===== config.mk =====
export PLATFORM = asap7
export DESIGN_NAME = cache_line_fill_flat
export DESIGN_NICKNAME = d
export VERILOG_FILES = /design/src/rtl/cache_line_fill_if.sv /design/src/rtl/cache_line_fill.sv /design/src/flat_wrapper.sv
export SDC_FILE = /design/constraint.sdc
export NUM_CORES = 1
export LEC_CHECK = 0
export ABC_AREA = 0
export BUFFER_PORTS_ARGS = -buffer_cell BUFx2_ASAP7_75t_R
export CAP_MARGIN = 20
export CORE_ASPECT_RATIO = 1.1
export CORE_MARGIN = 0.5
export CORE_UTILIZATION = 54
export CORNER = BC
export DETAILED_ROUTE_END_ITERATION = 7
export PLACE_DENSITY = 0.82
export SYNTH_ARGS = -nofsm -noshare
export SYNTH_HDL_FRONTEND = slang
export SYNTH_SLANG_ARGS = --single-unit

===== constraint.sdc =====
# times in ps, capacitances in fF
create_clock -name clk -period 206 [get_ports clk]
set_input_delay 30.9 -clock clk [delete_from_list [all_inputs] [get_ports clk]]
set_output_delay 30.9 -clock clk [all_outputs]
set_load 2 [all_outputs]

===== src/rtl/cache_line_fill_if.sv =====
// rtl/cache_line_fill_if.sv - cache miss port and DRAM burst-read port bundle for cache_line_fill
interface cache_line_fill_if #(
  parameter int ADDR_W = 23,
  parameter int BEAT_W = 32,
  parameter int BEATS  = 8,
  parameter int CNT_W  = 16
);
  localparam int LINE_W = BEAT_W * BEATS;

  logic              mem_req;
  logic [ADDR_W-1:0] tag_index_mem;
  logic [LINE_W-1:0] line_in;
  logic              we_mem;
  logic              rd_req;
  logic [ADDR_W-1:0] rd_addr;
  logic              rd_ack;
  logic              rd_valid;
  logic [BEAT_W-1:0] rd_data;
  logic              busy;
  logic [CNT_W-1:0]  fill_count;

  // master is the fill controller; slave is the cache/DRAM side driving it
  modport master (
    input  mem_req, tag_index_mem, rd_ack, rd_valid, rd_data,
    output line_in, we_mem, rd_req, rd_addr, busy, fill_count
  );

  modport slave (
    output mem_req, tag_index_mem, rd_ack, rd_valid, rd_data,
    input  line_in, we_mem, rd_req, rd_addr, busy, fill_count
  );
endinterface


===== src/rtl/cache_line_fill.sv =====
// rtl/cache_line_fill.sv - line-fill controller: one 8-beat DRAM burst per cache miss, one-cycle line write
module cache_line_fill #(
  parameter int ADDR_W = 23,
  parameter int BEAT_W = 32,
  parameter int BEATS  = 8,
  parameter int CNT_W  = 16
) (
  input  logic             clk,
  input  logic             rst,
  cache_line_fill_if.master bus
);
  localparam int LINE_W = BEAT_W * BEATS;
  localparam int BC_W   = (BEATS > 1) ? $clog2(BEATS) : 1;

  localparam logic [1:0] S_IDLE  = 2'd0;
  localparam logic [1:0] S_REQ   = 2'd1;
  localparam logic [1:0] S_FILL  = 2'd2;
  localparam logic [1:0] S_WRITE = 2'd3;

  logic [1:0]        state_q, state_d;
  logic [ADDR_W-1:0] addr_q, addr_d;
  logic [BC_W-1:0]   beat_q, beat_d;
  logic [LINE_W-1:0] line_q, line_d;
  logic [CNT_W-1:0]  cnt_q, cnt_d;
  logic              rd_req_q, rd_req_d;
  logic              we_q, we_d;
  logic              last_beat;

  assign last_beat = (beat_q == BC_W'(BEATS - 1));

  always_comb begin
    state_d = state_q;
    addr_d  = addr_q;
    beat_d  = beat_q;
    line_d  = line_q;
    cnt_d   = cnt_q;
    case (state_q)
      S_IDLE: begin
        if (bus.mem_req) begin
          addr_d  = {bus.tag_index_mem[ADDR_W-1:BC_W], {BC_W{1'b0}}};
          state_d = S_REQ;
        end
      end
      S_REQ: begin
        // once latched the request is committed; mem_req is no longer looked at
        if (bus.rd_ack) begin
          beat_d  = '0;
          state_d = S_FILL;
        end
      end
      S_FILL: begin
        if (bus.rd_valid) begin
          for (int k = 0; k < BEATS; k++) begin
            if (beat_q == BC_W'(k)) begin
              line_d[k*BEAT_W +: BEAT_W] = bus.rd_data;
            end
          end
          beat_d = beat_q + 1'b1;
          if (last_beat) begin
            state_d = S_WRITE;
          end
        end
      end
      S_WRITE: begin
        if (cnt_q != {CNT_W{1'b1}}) begin
          cnt_d = cnt_q + 1'b1;
        end
        state_d = S_IDLE;
      end
      default: state_d = S_IDLE;
    endcase
    // registered outputs are decoded from the next state so they align with it
    rd_req_d = (state_d == S_REQ);
    we_d     = (state_d == S_WRITE);
  end

  always_ff @(posedge clk) begin
    if (rst) begin
      state_q  <= S_IDLE;
      addr_q   <= '0;
      beat_q   <= '0;
      line_q   <= '0;
      cnt_q    <= '0;
      rd_req_q <= 1'b0;
      we_q     <= 1'b0;
    end else begin
      state_q  <= state_d;
      addr_q   <= addr_d;
      beat_q   <= beat_d;
      line_q   <= line_d;
      cnt_q    <= cnt_d;
      rd_req_q <= rd_req_d;
      we_q     <= we_d;
    end
  end

  assign bus.rd_req     = rd_req_q;
  assign bus.rd_addr    = addr_q;
  assign bus.we_mem     = we_q;
  assign bus.line_in    = line_q;
  assign bus.fill_count = cnt_q;
  assign bus.busy       = (state_q != S_IDLE);

  a_we_single: assert property (@(posedge clk) disable iff (rst) bus.we_mem |=> !bus.we_mem);
  a_addr_align: assert property (@(posedge clk) disable iff (rst)
    bus.rd_req |-> (bus.rd_addr[BC_W-1:0] == '0));
endmodule


===== src/flat_wrapper.sv =====
// flat-port wrapper written by rule: the top's interface ports become plain ports
module cache_line_fill_flat 
#(
  parameter int ADDR_W = 23,
  parameter int BEAT_W = 32,
  parameter int BEATS  = 8,
  parameter int CNT_W  = 16
)
  (clk, rst, bus_mem_req, bus_tag_index_mem, bus_rd_ack, bus_rd_valid, bus_rd_data, bus_line_in, bus_we_mem, bus_rd_req, bus_rd_addr, bus_busy, bus_fill_count);
  cache_line_fill_if #(.ADDR_W(ADDR_W), .BEAT_W(BEAT_W), .BEATS(BEATS), .CNT_W(CNT_W)) bus_i ();
  input  logic clk;
  input  logic rst;
  input wire logic [$bits(bus_i.mem_req)-1:0] bus_mem_req;
  input wire logic [$bits(bus_i.tag_index_mem)-1:0] bus_tag_index_mem;
  input wire logic [$bits(bus_i.rd_ack)-1:0] bus_rd_ack;
  input wire logic [$bits(bus_i.rd_valid)-1:0] bus_rd_valid;
  input wire logic [$bits(bus_i.rd_data)-1:0] bus_rd_data;
  output wire logic [$bits(bus_i.line_in)-1:0] bus_line_in;
  output wire logic [$bits(bus_i.we_mem)-1:0] bus_we_mem;
  output wire logic [$bits(bus_i.rd_req)-1:0] bus_rd_req;
  output wire logic [$bits(bus_i.rd_addr)-1:0] bus_rd_addr;
  output wire logic [$bits(bus_i.busy)-1:0] bus_busy;
  output wire logic [$bits(bus_i.fill_count)-1:0] bus_fill_count;
  assign bus_i.mem_req = bus_mem_req;
  assign bus_i.tag_index_mem = bus_tag_index_mem;
  assign bus_i.rd_ack = bus_rd_ack;
  assign bus_i.rd_valid = bus_rd_valid;
  assign bus_i.rd_data = bus_rd_data;
  assign bus_line_in = bus_i.line_in;
  assign bus_we_mem = bus_i.we_mem;
  assign bus_rd_req = bus_i.rd_req;
  assign bus_rd_addr = bus_i.rd_addr;
  assign bus_busy = bus_i.busy;
  assign bus_fill_count = bus_i.fill_count;
  cache_line_fill #(.ADDR_W(ADDR_W), .BEAT_W(BEAT_W), .BEATS(BEATS), .CNT_W(CNT_W)) u_core (.clk(clk), .rst(rst), .bus(bus_i));
endmodule

# Yosys cells after proc, flatten, opt, wreduce, memory -nomap -nowiden
# Cells that the tools add are included.
totals:
  ff_bits: 299
  latchBits: 0
  ram_bits: 0
  romBits: 0
  inputBits: 60
  word_cells: 54
  memories: 0
op_classes:
  n_addsub: 2
  multipliers: 0
  n_div: 0
  magnitude_cmp: 0
  eq_ne: 15
  shift: 0
  muxes: 8
  bitwise_logic: 0
  reduce_logical: 15
op_table:
  columns: ["op", "count"]
  rows:
  - ["$reduce_and A3 Y1", 9]
  - ["$add A16 B1 Y16 const B", 1]
  - ["$ne A16 B16 Y1 const B", 1]
  - ["$eq A3 B3 Y1 const B", 4]
  - ["$mux W2", 4]
  - ["$pmux W2 S4", 1]
  - ["$eq A2 B2 Y1 const B", 3]
  - ["$eq A3 B2 Y1 const B", 2]
  - ["$mux W3", 2]
  - ["$pmux W3 S2", 1]
  - ["$eq A2 B1 Y1 const B", 2]
  - ["$ne A2 B2 Y1 const B", 2]
  - ["$reduce_and A2 Y1", 2]
  - ["$reduce_bool A2 Y1", 2]
  - ["$add A3 B1 Y3 const B", 1]
  - ["$eq A3 B1 Y1 const B", 1]
  - ["$logic_not A3 Y1", 1]
  - ["$logic_not A2 Y1", 1]

# Logic depth before layout (Yosys ltp)
# Gate-level depths: netlist of the first run.
depth:
  word_depth: 5
  mapped_depth: 7
  mapped_depth_nobuf: 4

# Worst setup path after synthesis of the first run
# Ideal clock, no wire load.
synth_path:
  path_type: "register to register"
  start: "register u_core.state_q[1]"
  end: "register u_core.line_q[169] (netlist: u_core.bus.line_in[169])"
  setup_time_ps: 15.2
  arrival_time_ps: 175.6
  path_slack_ps: 15.2
  path_stages_with_launch: 7
  path_buffers: 3
  synth_period_minus_slack_ps: 190.8
  path_cell_list: "DFFHQNx1 -> BUFx2 -> OR5x1 -> BUFx3 -> BUFx3 -> NAND2x1 -> OA211x2"
synth_between:
  elab_chain_len: 2
synth_lines:
  columns: ["item", "line_no", "text"]
  rows:
  - ["start, declared", "cache_line_fill.sv:20", "logic [1:0] state_q, state_d;"]
  - ["start signal, assigned", "cache_line_fill.sv:87", "state_q <= state_d;"]
  - ["$eq A2 B2 Y1", "cache_line_fill.sv:37", "case (state_q)"]
  - ["$reduce_and A3 Y1 (no source line)", null, null]
  - ["end signal, assigned", "cache_line_fill.sv:90", "line_q <= line_d;"]
  - ["end, declared", "cache_line_fill.sv:23", "logic [LINE_W-1:0] line_q, line_d;"]
# Every way passes these cells.
# A chain may end at the register's enable or synchronous reset.

# Final worst setup path of the first run
layout_path:
  start: "register u_core.state_q[1]"
  end: "register u_core.line_q[210] (netlist: u_core.bus.line_in[210])"
# Same word-level chain as after synthesis.

==> impl_metrics.csv, run 1 <==
group,metric,value,unit
floorplan,rows,69,
min_path,min_from,"bus_rd_data[8]",
grt,grt-ovfl-total,0,
place,dp_hpwl,2780,um
power,irDropWorstVdd,0.00605,V
timing,max_freq,4.65,GHz
timing,finClkSkew,4.10,ps
timing,slew_headroom,0.757,
clock_tree,clkLatencyLatePin,68,ps
detailed_routing,drc_errors,0,
timing,setup_ws,-9.21,ps
detailed_routing,wl_m2,1370,um
clock_tree,cts-buffers-inserted,34,
yosys,synth_cell_types,32,
detailed_routing,dr_wl_m4,458,um
detailed_routing,antenna_left,0,
timing,maxSlewViolCount,0,
yosys,yosys.area.top_type,"DFFHQNx1",
yosys,synth_seq_cells,299,
floorplan,dieHeight,19.9,um
floorplan,start_util,0.550,
critical_path,worstSetupStartpointType,"flop",
cells_and_area,layout.nets,1845,
detailed_routing,totalWireLength,4070,um
clock_tree,clock-sinks,299,
yosys,yosysMostFrequentCell,"INVx1",
clock_tree,cts_max_level,2,
yosys,syn-cell-area,176,um^2
timing,finalCritPeriodShare,1.04,
timing,finalSetupViolCount,11,
clock_tree,clk_pin_slew_worst_paths,14,ps
grt,grt_pass1_wl,6230,um
run_status,violations,"negative setup slack",
critical_path,crit_start,"u_core.state_q[1]$_SDFF_PP0_",
critical_path,crit_path_max_fanout,36,
yosys,async_flop_share,0,
critical_path,rr_startpoint,"u_core.state_q[1]$_SDFF_PP0_",
cells_and_area,drive_gt1_frac,0.472,
clock_tree,cts_root_buffer,"BUFx4",
critical_path,critPathRequiredTime,264,ps
detailed_routing,drt-initial-drc-count,322,
clock_tree,cts.path.max_buffers,3,
yosys,ys.flop_type,"DFFHQNx1",
yosys,yosysSeqAreaShare,0.495,
grt,first_global_vias,12700,
cells_and_area,area_delta_synth_final,23.7,%
grt,grt_max_degree,52,
place,place_area,203,um^2
power,p_per_area,19600,mW/mm^2
yosys,synth_area_leaders,"DFFHQNx1 (50%), OA211x2 (18%), NAND2x1 (13%)",
floorplan,fp.dieW,18.2,um
detailed_routing,dr.max_layer_used,"M5",
timing,hold_viol,0,
cells_and_area,fillCellCount,1510,
critical_path,path_class,"flop to flop",
yosys,synthCells,1360,
run_status,status,"complete, but fails checks",
detailed_routing,m3_length,2060,um
critical_path,cp_data_arrival_time,274,ps
cells_and_area,n_antenna_cell,0,
yosys,synth_common_cells,"INVx1 (305), DFFHQNx1 (299), OA211x2 (276), NAND2x1 (264), BUFx2 (67)",
flow_run,drv_cap,0,
detailed_routing,via_per_inst,7.01,
min_path,hp-class,"input port to flop",
floorplan,die_area,363,um^2
cells_and_area,final_area,218,um^2
yosys,synth.avg_cell_area,0.129,um^2
yosys,ys_warn_count,1,
detailed_routing,detail_route.wl_per_cell,2.09,um
place,port-buffer-count,351,
floorplan,core_area,320,um^2
timing,tightest_slew,77.8,ps
timing,rsz0062_at_grt,"false",
detailed_routing,via_count,13600,
clock_tree,cts_tree,"done",
detailed_routing,firstDrtPassIters,4,
yosys,yosys.area.top_type_share,0.495,
timing,fin_crit,215,ps
grt,grt_usage,0.132,
power,leakage,144,nW
cells_and_area,final_core_utilization,0.681,
floorplan,io_pins,358,
place,gp_congestion,0.576,
critical_path,worst_setup_path_end_kind,"flop",
==> state kept, by name (all words and copies together) (netlist names) <==
name                   count
u_core.bus.line_in       256
u_core.bus.rd_req          1
u_core.bus.we_mem          1
u_core.beat_q              3
u_core.bus.fill_count     16
u_core.bus.rd_addr        20
u_core.state_q             2
==> cell usage in the layout, fill, tap and decap left out, types with 3 or more instances in the layout <==
cell	n
BUFx4	5
BUFx2	443
OA211x2	276
AND3x1	12
AOI21x1	5
OR4x1	12
BUFx8	32
DFFHQNx1	298
BUFx3	44
TIELOx1	3
AND5x1	3
NOR3x1	3
OAI21x1	3
OR5x2	6
NOR2x1	6
OA21x2	3
OR2x2	4
BUFx4f	7
NAND2x1	263
AND4x1	3
AO21x1	29
BUFx6f	16
INVx1	304
OR3x1	5
==> repair_timing <==
item                                   4_1_cts  5_1_grt
endpoints found under the hold margin      286        2
setup endpoints to repair                    1       21
gates resized for setup                      2        4
pin swaps                                    0        0
hold buffers                                77        2
gates cloned                                 1        0
setup buffers                                6        4
==> worst paths after layout <==
path                            slack (ps)                                endpoint  cells past startpoint
worst max register to register          -9    u_core.bus.line_in[210]$_SDFFE_PP0P_                      6
worst min register to register          41  u_core.bus.fill_count[15]$_SDFFE_PP0P_                      1
worst min-delay path                     3     u_core.bus.line_in[72]$_SDFFE_PP0P_                      3
worst max-delay path                    -9    u_core.bus.line_in[210]$_SDFFE_PP0P_                      6
==> cells by family (layout without fill, tap and decap cells) <==
group | count (synthesis) | in the layout | share of synthesized area
other | 1 | 3 | 0.000248
AO/OA/AOI/OAI | 321 | 321 | 0.210
AND/OR/NAND/NOR | 328 | 328 | 0.168
XOR/XNOR | 1 | 1 | 0.000911
flip-flops | 299 | 299 | 0.495
buffers and inverters | 410 | 856 | 0.125
==> where the power goes <==
part           switching [mW]  internal [mW]  total, mW  leakage (nW)
logic                   0.168          0.149      0.317          88.1
registers              0.0135           2.23       2.25          49.3
clock network           0.757          0.951       1.71          6.70
total                   0.938           3.33       4.27           144
==> stage by stage <==
stage               setup slack [ps]  TNS, ps  std cells  power, mW  hold slack, ps
floorplan                       15.2        0       1362       2.48            37.4
global placement                5.69        0       1798       2.57            39.0
detailed placement              3.65        0       1798       2.58            39.7
CTS                             1.13        0       1940       4.26           0.566
global route                   0.141        0       1946       4.35           0.100
finish                         -9.21    -64.0       1946       4.27            2.75
==> cell type report <==
class / count / area (um^2) / area share
Inverter: 305 / 13.4 / 0.0614
Clock buffer: 58 / 8.11 / 0.0372
Tie cell: 3 / 0.131 / 0.000602
Clock inverter: 1 / 0.0729 / 0.000335
Tap cell: 138 / 4.02 / 0.0185
Multi-Input combinational cell: 650 / 67.0 / 0.307
Sequential cell: 299 / 87.2 / 0.400
Timing Repair Buffer: 492 / 37.9 / 0.174
==> worst max-delay path: stages, from the launching register on <==
cell      delay [ps]
DFFHQNx2          44
BUFx3             17
BUFx3             18
OR5x2             41
BUFx10            23
NAND2x1           17
OA211x2           21
==> routing by layer <==
layer  up-vias  track usage
M7           -            0
M6           0            0
M5           0       0.0322
M4         255       0.0445
M3        1001        0.280
M2        7158        0.284
M1        5231            -
Power figures use the tool's default switching activity.
==> inputs of run 2 (changes only) <==
--- a/config.mk
+++ b/config.mk
@@ -12,8 +12,10 @@
 export CORE_MARGIN = 0.5
 export CORE_UTILIZATION = 54
 export CORNER = BC
+export CTS_CLUSTER_DIAMETER = 20
 export DETAILED_ROUTE_END_ITERATION = 7
 export PLACE_DENSITY = 0.82
+export REMOVE_ABC_BUFFERS = 1
 export SYNTH_ARGS = -nofsm -noshare
 export SYNTH_HDL_FRONTEND = slang
 export SYNTH_SLANG_ARGS = --single-unit
==> constraint.sdc (replaced) <==
# times in ps, capacitances in fF
create_clock -name clk -period 220 [get_ports clk]
set_input_delay 33 -clock clk [delete_from_list [all_inputs] [get_ports clk]]
set_output_delay 33 -clock clk [all_outputs]
set_load 2 [all_outputs]
==> impl_metrics.csv, run 2 (synthesis results as in run 1) <==
group,metric,value,unit
run_status,status,"finished, final reports clean",
clock_tree,cts_max_level,2,
floorplan,rows,69,
cells_and_area,final_area,217,um^2
power,power,3.95,mW
clock_tree,cts_tree,"done",
floorplan,io_pins,358,
clock_tree,cts_root_buffer,"BUFx4",
cells_and_area,drive_gt1_frac,0.467,
timing,finalCritPeriodShare,0.975,
detailed_routing,via_per_inst,7.05,
detailed_routing,via_count,13600,
floorplan,core_area,320,um^2
grt,top_usage_layer,"M2",
detailed_routing,antenna_left,0,
clock_tree,clkLatencyLatePin,69,ps
detailed_routing,m3_length,1910,um
cells_and_area,layout.nets,1836,
detailed_routing,totalWireLength,4040,um
detailed_routing,detail_route.wl_per_cell,2.09,um
timing,maxSlewViolCount,0,
critical_path,crit_path_max_fanout,11,
cells_and_area,area_delta_synth_final,23.1,%
timing,fin_crit,215,ps
clock_tree,clk_pin_slew_worst_paths,13,ps
power,irDropWorstVdd,0.00506,V
cells_and_area,n_antenna_cell,0,
power,leakage,143,nW
power,p_per_area,18200,mW/mm^2
floorplan,fp.dieW,18.2,um
place,place_area,202,um^2
clock_tree,cts.path.max_buffers,3,
grt,grt_usage,0.131,
timing,max_freq,4.66,GHz
detailed_routing,dr_wl_m4,549,um
critical_path,worstPathCellList,"AND2x4, BUFx6f, INVx1, BUFx2",
timing,tightest_slew,103,ps
cells_and_area,final_common_cell,"BUFx2",
timing,setup_tns,0,ps
clock_tree,cts-buffers-inserted,34,
min_path,hp-class,"input port to flop",
critical_path,crit_path_max_incr_delay,51,ps
place,dp_hpwl,2600,um
cells_and_area,final_cell_mix,"BUFx2 (445), INVx1 (304), DFFHQNx1 (298)",
detailed_routing,wl_m2,1430,um
timing,finalSetupViolCount,0,
grt,grt-ovfl-total,0,
detailed_routing,drc_errors,0,
critical_path,worst_setup_path_end_kind,"output pin",
grt,grtUsagem3,0.260,
flow_run,drv_cap,0,
place,port-buffer-count,351,
critical_path,cp_data_arrival_time,182,ps
grt,grt_pass1_wl,6210,um
floorplan,start_util,0.550,
cells_and_area,finalNonFillerCells,1933,
floorplan,die_area,363,um^2
detailed_routing,drt-initial-drc-count,325,
cells_and_area,largest_register_ffs,256,
clock_tree,clock-sinks,299,
floorplan,dieHeight,19.9,um
grt,first_global_vias,12500,
critical_path,crit_buf_inv,3,
timing,slew_headroom,0.679,
grt,grt_max_degree,58,
timing,finClkSkew,4.34,ps
grt,m2_usage,0.304,
place,gp_congestion,0.588,
cells_and_area,final_core_utilization,0.677,
grt,grtUsagem4,0.0457,
timing,hold_viol,0,
place,place_inst,1792,
critical_path,critical-path-top-delay-family,"flip-flops",
critical_path,path_class,"flop to output pin",
critical_path,critPathRequiredTime,187,ps
timing,rsz0062_at_grt,"false",
critical_path,slowest_stage,"DFFHQNx2",
critical_path,worstSetupStartpointType,"flop",
detailed_routing,firstDrtPassIters,4,
-- run 2: cell types whose count changed in the layout (fill, tap and decap cells not counted), moves of 2 or more --
cell / previous run / this run
BUFx2: 443 / 445
BUFx4f: 7 / 4
BUFx10: 2 / 0
BUFx3: 44 / 32
-- run 2: area by class of cell --
class,count,area [um^2]
Tap cell,138,4.02
Tie cell,3,0.131
Sequential cell,299,87.2
Multi-Input combinational cell,650,66.9
Clock buffer,54,7.68
Fill cell,1538,103
Clock inverter,1,0.0729
Inverter,305,13.4
Timing Repair Buffer,483,37.3
-- run 2: worst min-delay path: cells and delay by family --
kind | cells | cell delay [ps]
buf+inv | 2 | 28
compound gates | 1 | 23
-- run 2: power by group --
group | switching, mW | leakage, nW | internal [mW]
combinational | 0.153 | 87.4 | 0.132
clock | 0.704 | 6.40 | 0.852
sequential | 0.0135 | 49.3 | 2.09
-- run 2: repair_timing --
action,CTS,global route
pin swaps,0,1
setup endpoints to repair,1,1
gates cloned,1,0
resized for setup,4,0
hold endpoints to repair,285,15
hold buffers,77,4
setup buffers,3,2
-- run 2: through the flow --
step / setup slack (ps) / hold WS (ps)
final: 5.50 / 3.43
after floorplan: -273 / 27.7
after CTS: 4.40 / 0.852
after detailed placement: 18.7 / 39.5
after global placement: 19.8 / 39.1
after global routing: 0.226 / 0.138
-- run 2: final timing paths --
kind / cells after the start / endpoint / slack (ps) / from
setup / recovery: 4 / bus_busy / 5 / u_core.state_q[1]$_SDFF_PP0_
hold / removal: 3 / u_core.bus.line_in[166]$_SDFFE_PP0P_ / 3 / bus_rd_data[6]
setup reg to reg: 5 / u_core.bus.line_in[152]$_SDFFE_PP0P_ / 11 / u_core.state_q[1]$_SDFF_PP0_
hold reg to reg: 1 / u_core.bus.fill_count[15]$_SDFFE_PP0P_ / 40 / u_core.bus.fill_count[15]$_SDFFE_PP0P_
-- run 2: metal layers --
layer / up-vias / part of all wire
M7: - / 0
M6: 0 / 0
M5: 0 / 0.039
M4: 224 / 0.14
M3: 1126 / 0.47
M2: 7070 / 0.35
M1: 5209 / -
==> inputs of run 3 (changes only) <==
--- a/config.mk
+++ b/config.mk
@@ -14,7 +14,8 @@
 export CORNER = BC
 export CTS_CLUSTER_DIAMETER = 20
 export DETAILED_ROUTE_END_ITERATION = 7
-export PLACE_DENSITY = 0.82
+export GPL_TIMING_DRIVEN = 1
+export PLACE_DENSITY_LB_ADDON = 0.1
 export REMOVE_ABC_BUFFERS = 1
 export SYNTH_ARGS = -nofsm -noshare
 export SYNTH_HDL_FRONTEND = slang
==> impl_metrics.csv, run 3 (synthesis results as in run 1) <==
group,metric,value,unit
run_status,status,"finished, final reports clean",
floorplan,io_pins,358,
cells_and_area,layout.nets,1825,
timing,tightest_slew,98.3,ps
place,gp_congestion,0.567,
cells_and_area,final_common_cell,"BUFx2",
critical_path,worst_setup_path_end_kind,"flop",
timing,fin_crit,211,ps
critical_path,rr_worst_depth,6,
grt,grt-ovfl-total,0,
critical_path,critPathRequiredTime,279,ps
power,irDropWorstVdd,0.00524,V
detailed_routing,firstDrtPassIters,4,
clock_tree,cts-buffers-inserted,35,
grt,grt_pass1_wl,6000,um
timing,maxSlewViolCount,0,
timing,slew_headroom,0.693,
flow_run,drv_cap,0,
timing,setup_tns,0,ps
cells_and_area,finalNonFillerCells,1921,
detailed_routing,antenna_left,0,
cells_and_area,final_cell_mix,"BUFx2 (443), INVx1 (304), DFFHQNx1 (298)",
detailed_routing,drt-initial-drc-count,247,
power,leakage,140,nW
timing,max_freq,4.74,GHz
detailed_routing,totalWireLength,3900,um
critical_path,critical-path-top-delay-family,"simple AND/OR/NAND/NOR gates",
critical_path,cp_num_cells,6,
cells_and_area,area_delta_synth_final,22.4,%
detailed_routing,detail_route.wl_per_cell,2.03,um
critical_path,slowest_stage,"DFFHQNx1",
min_path,worstHoldPathCells,3,
floorplan,dieHeight,19.9,um
critical_path,crit_path_max_incr_delay,45,ps
critical_path,worstPathCellList,"BUFx3, NAND2x2, OR5x2, BUFx6f, NAND2x1, OA211x2",
floorplan,core_area,320,um^2
min_path,hp-class,"input port to flop",
detailed_routing,via_per_inst,7.02,
place,place_inst,1783,
floorplan,rows,69,
grt,grt_usage,0.127,
cells_and_area,regArea,87.2,um^2
grt,first_global_vias,12200,
clock_tree,clk_pin_slew_worst_paths,12,ps
critical_path,crit_buf_inv,2,
timing,hold_viol,0,
grt,grt_max_degree,47,
timing,finalCritPeriodShare,0.959,
timing,finClkSkew,4.76,ps
place,port-buffer-count,351,
clock_tree,cts_tree,"done",
critical_path,crit_path_max_fanout,32,
clock_tree,cts_max_level,2,
critical_path,worstSetupStartpointType,"flop",
cells_and_area,multi_input_area,66.9,um^2
timing,finalSetupViolCount,0,
cells_and_area,drive_gt1_frac,0.464,
critical_path,path_class,"flop to flop",
cells_and_area,largest_register_ffs,256,
detailed_routing,via_count,13500,
clock_tree,cts.path.max_buffers,3,
critical_path,cp_data_arrival_time,270,ps
detailed_routing,drc_errors,0,
floorplan,start_util,0.550,
clock_tree,cts_root_buffer,"BUFx4",
clock_tree,clock-sinks,299,
place,dp_hpwl,2560,um
timing,rsz0062_at_grt,"false",
floorplan,fp.dieW,18.2,um
clock_tree,clkLatencyLatePin,69,ps
power,p_per_area,18200,mW/mm^2
cells_and_area,n_antenna_cell,0,
cells_and_area,fillCellCount,1739,
floorplan,die_area,363,um^2
run 3: what timing repair did:
item / CTS / global route
hold endpoints to repair: 285 / 10
setup buffers: 3 / 2
setup endpoints to repair: 1 / 1
resized for setup: 4 / 0
hold buffers: 77 / 3
pin swaps: 0 / 1
gates cloned: 1 / 0
run 3: routing by layer:
metal | global-route usage | vias to the layer above | wire, um
M3 | 0.245 | 979 | 1810
M7 | 0 | - | 0
M4 | 0.0435 | 236 | 449
M5 | 0.0363 | 0 | 196
M2 | 0.300 | 7077 | 1450
M1 | - | 5186 | -
M6 | 0 | 0 | 0
run 3: final timing paths:
kind                                                        startpoint                                endpoint  slack, ps
worst min register to register  u_core.bus.fill_count[15]$_SDFFE_PP0P_  u_core.bus.fill_count[15]$_SDFFE_PP0P_         40
worst min-delay path                                   bus_rd_data[31]     u_core.bus.line_in[31]$_SDFFE_PP0P_          4
worst max register to register            u_core.state_q[0]$_SDFF_PP0_     u_core.bus.line_in[55]$_SDFFE_PP0P_          9
worst max-delay path                      u_core.state_q[0]$_SDFF_PP0_     u_core.bus.line_in[55]$_SDFFE_PP0P_          9
run 3: worst reg2reg max path: stages (launching register included):
cell and delay (ps):
DFFHQNx1 45, BUFx3 18, NAND2x2 12, OR5x2 46, BUFx6f 20, NAND2x1 39, OA211x2 21
run 3: final cells by class:
cell class | instances | area share
inverter | 305 | 0.0620
clock buffer | 54 | 0.0353
tap | 138 | 0.0187
clock inverter | 1 | 0.00149
timing repair buffer | 471 | 0.167
multi-input combinational | 650 | 0.310
tie | 3 | 0.000609
sequential | 299 | 0.405
run 3: through the flow:
stage	cell area, um^2	setup slack [ps]	hold slack (ps)	total power, mW	util
4_1_cts	215	3.40	0.428	3.94	0.673
3_5_place_dp	201	19.8	38.9	2.41	0.630
6_report	216	8.91	3.57	3.93	0.674
5_1_grt	216	3.24	0.156	4.01	0.674
3_3_place_gp	201	22.3	38.5	2.40	0.630
2_1_floorplan	167	-273	27.7	2.30	-
run 3: power breakdown:
group | internal, mW | switching, mW
clock network | 0.840 | 0.708
logic | 0.129 | 0.147
registers | 2.09 | 0.0133
total | 3.06 | 0.868
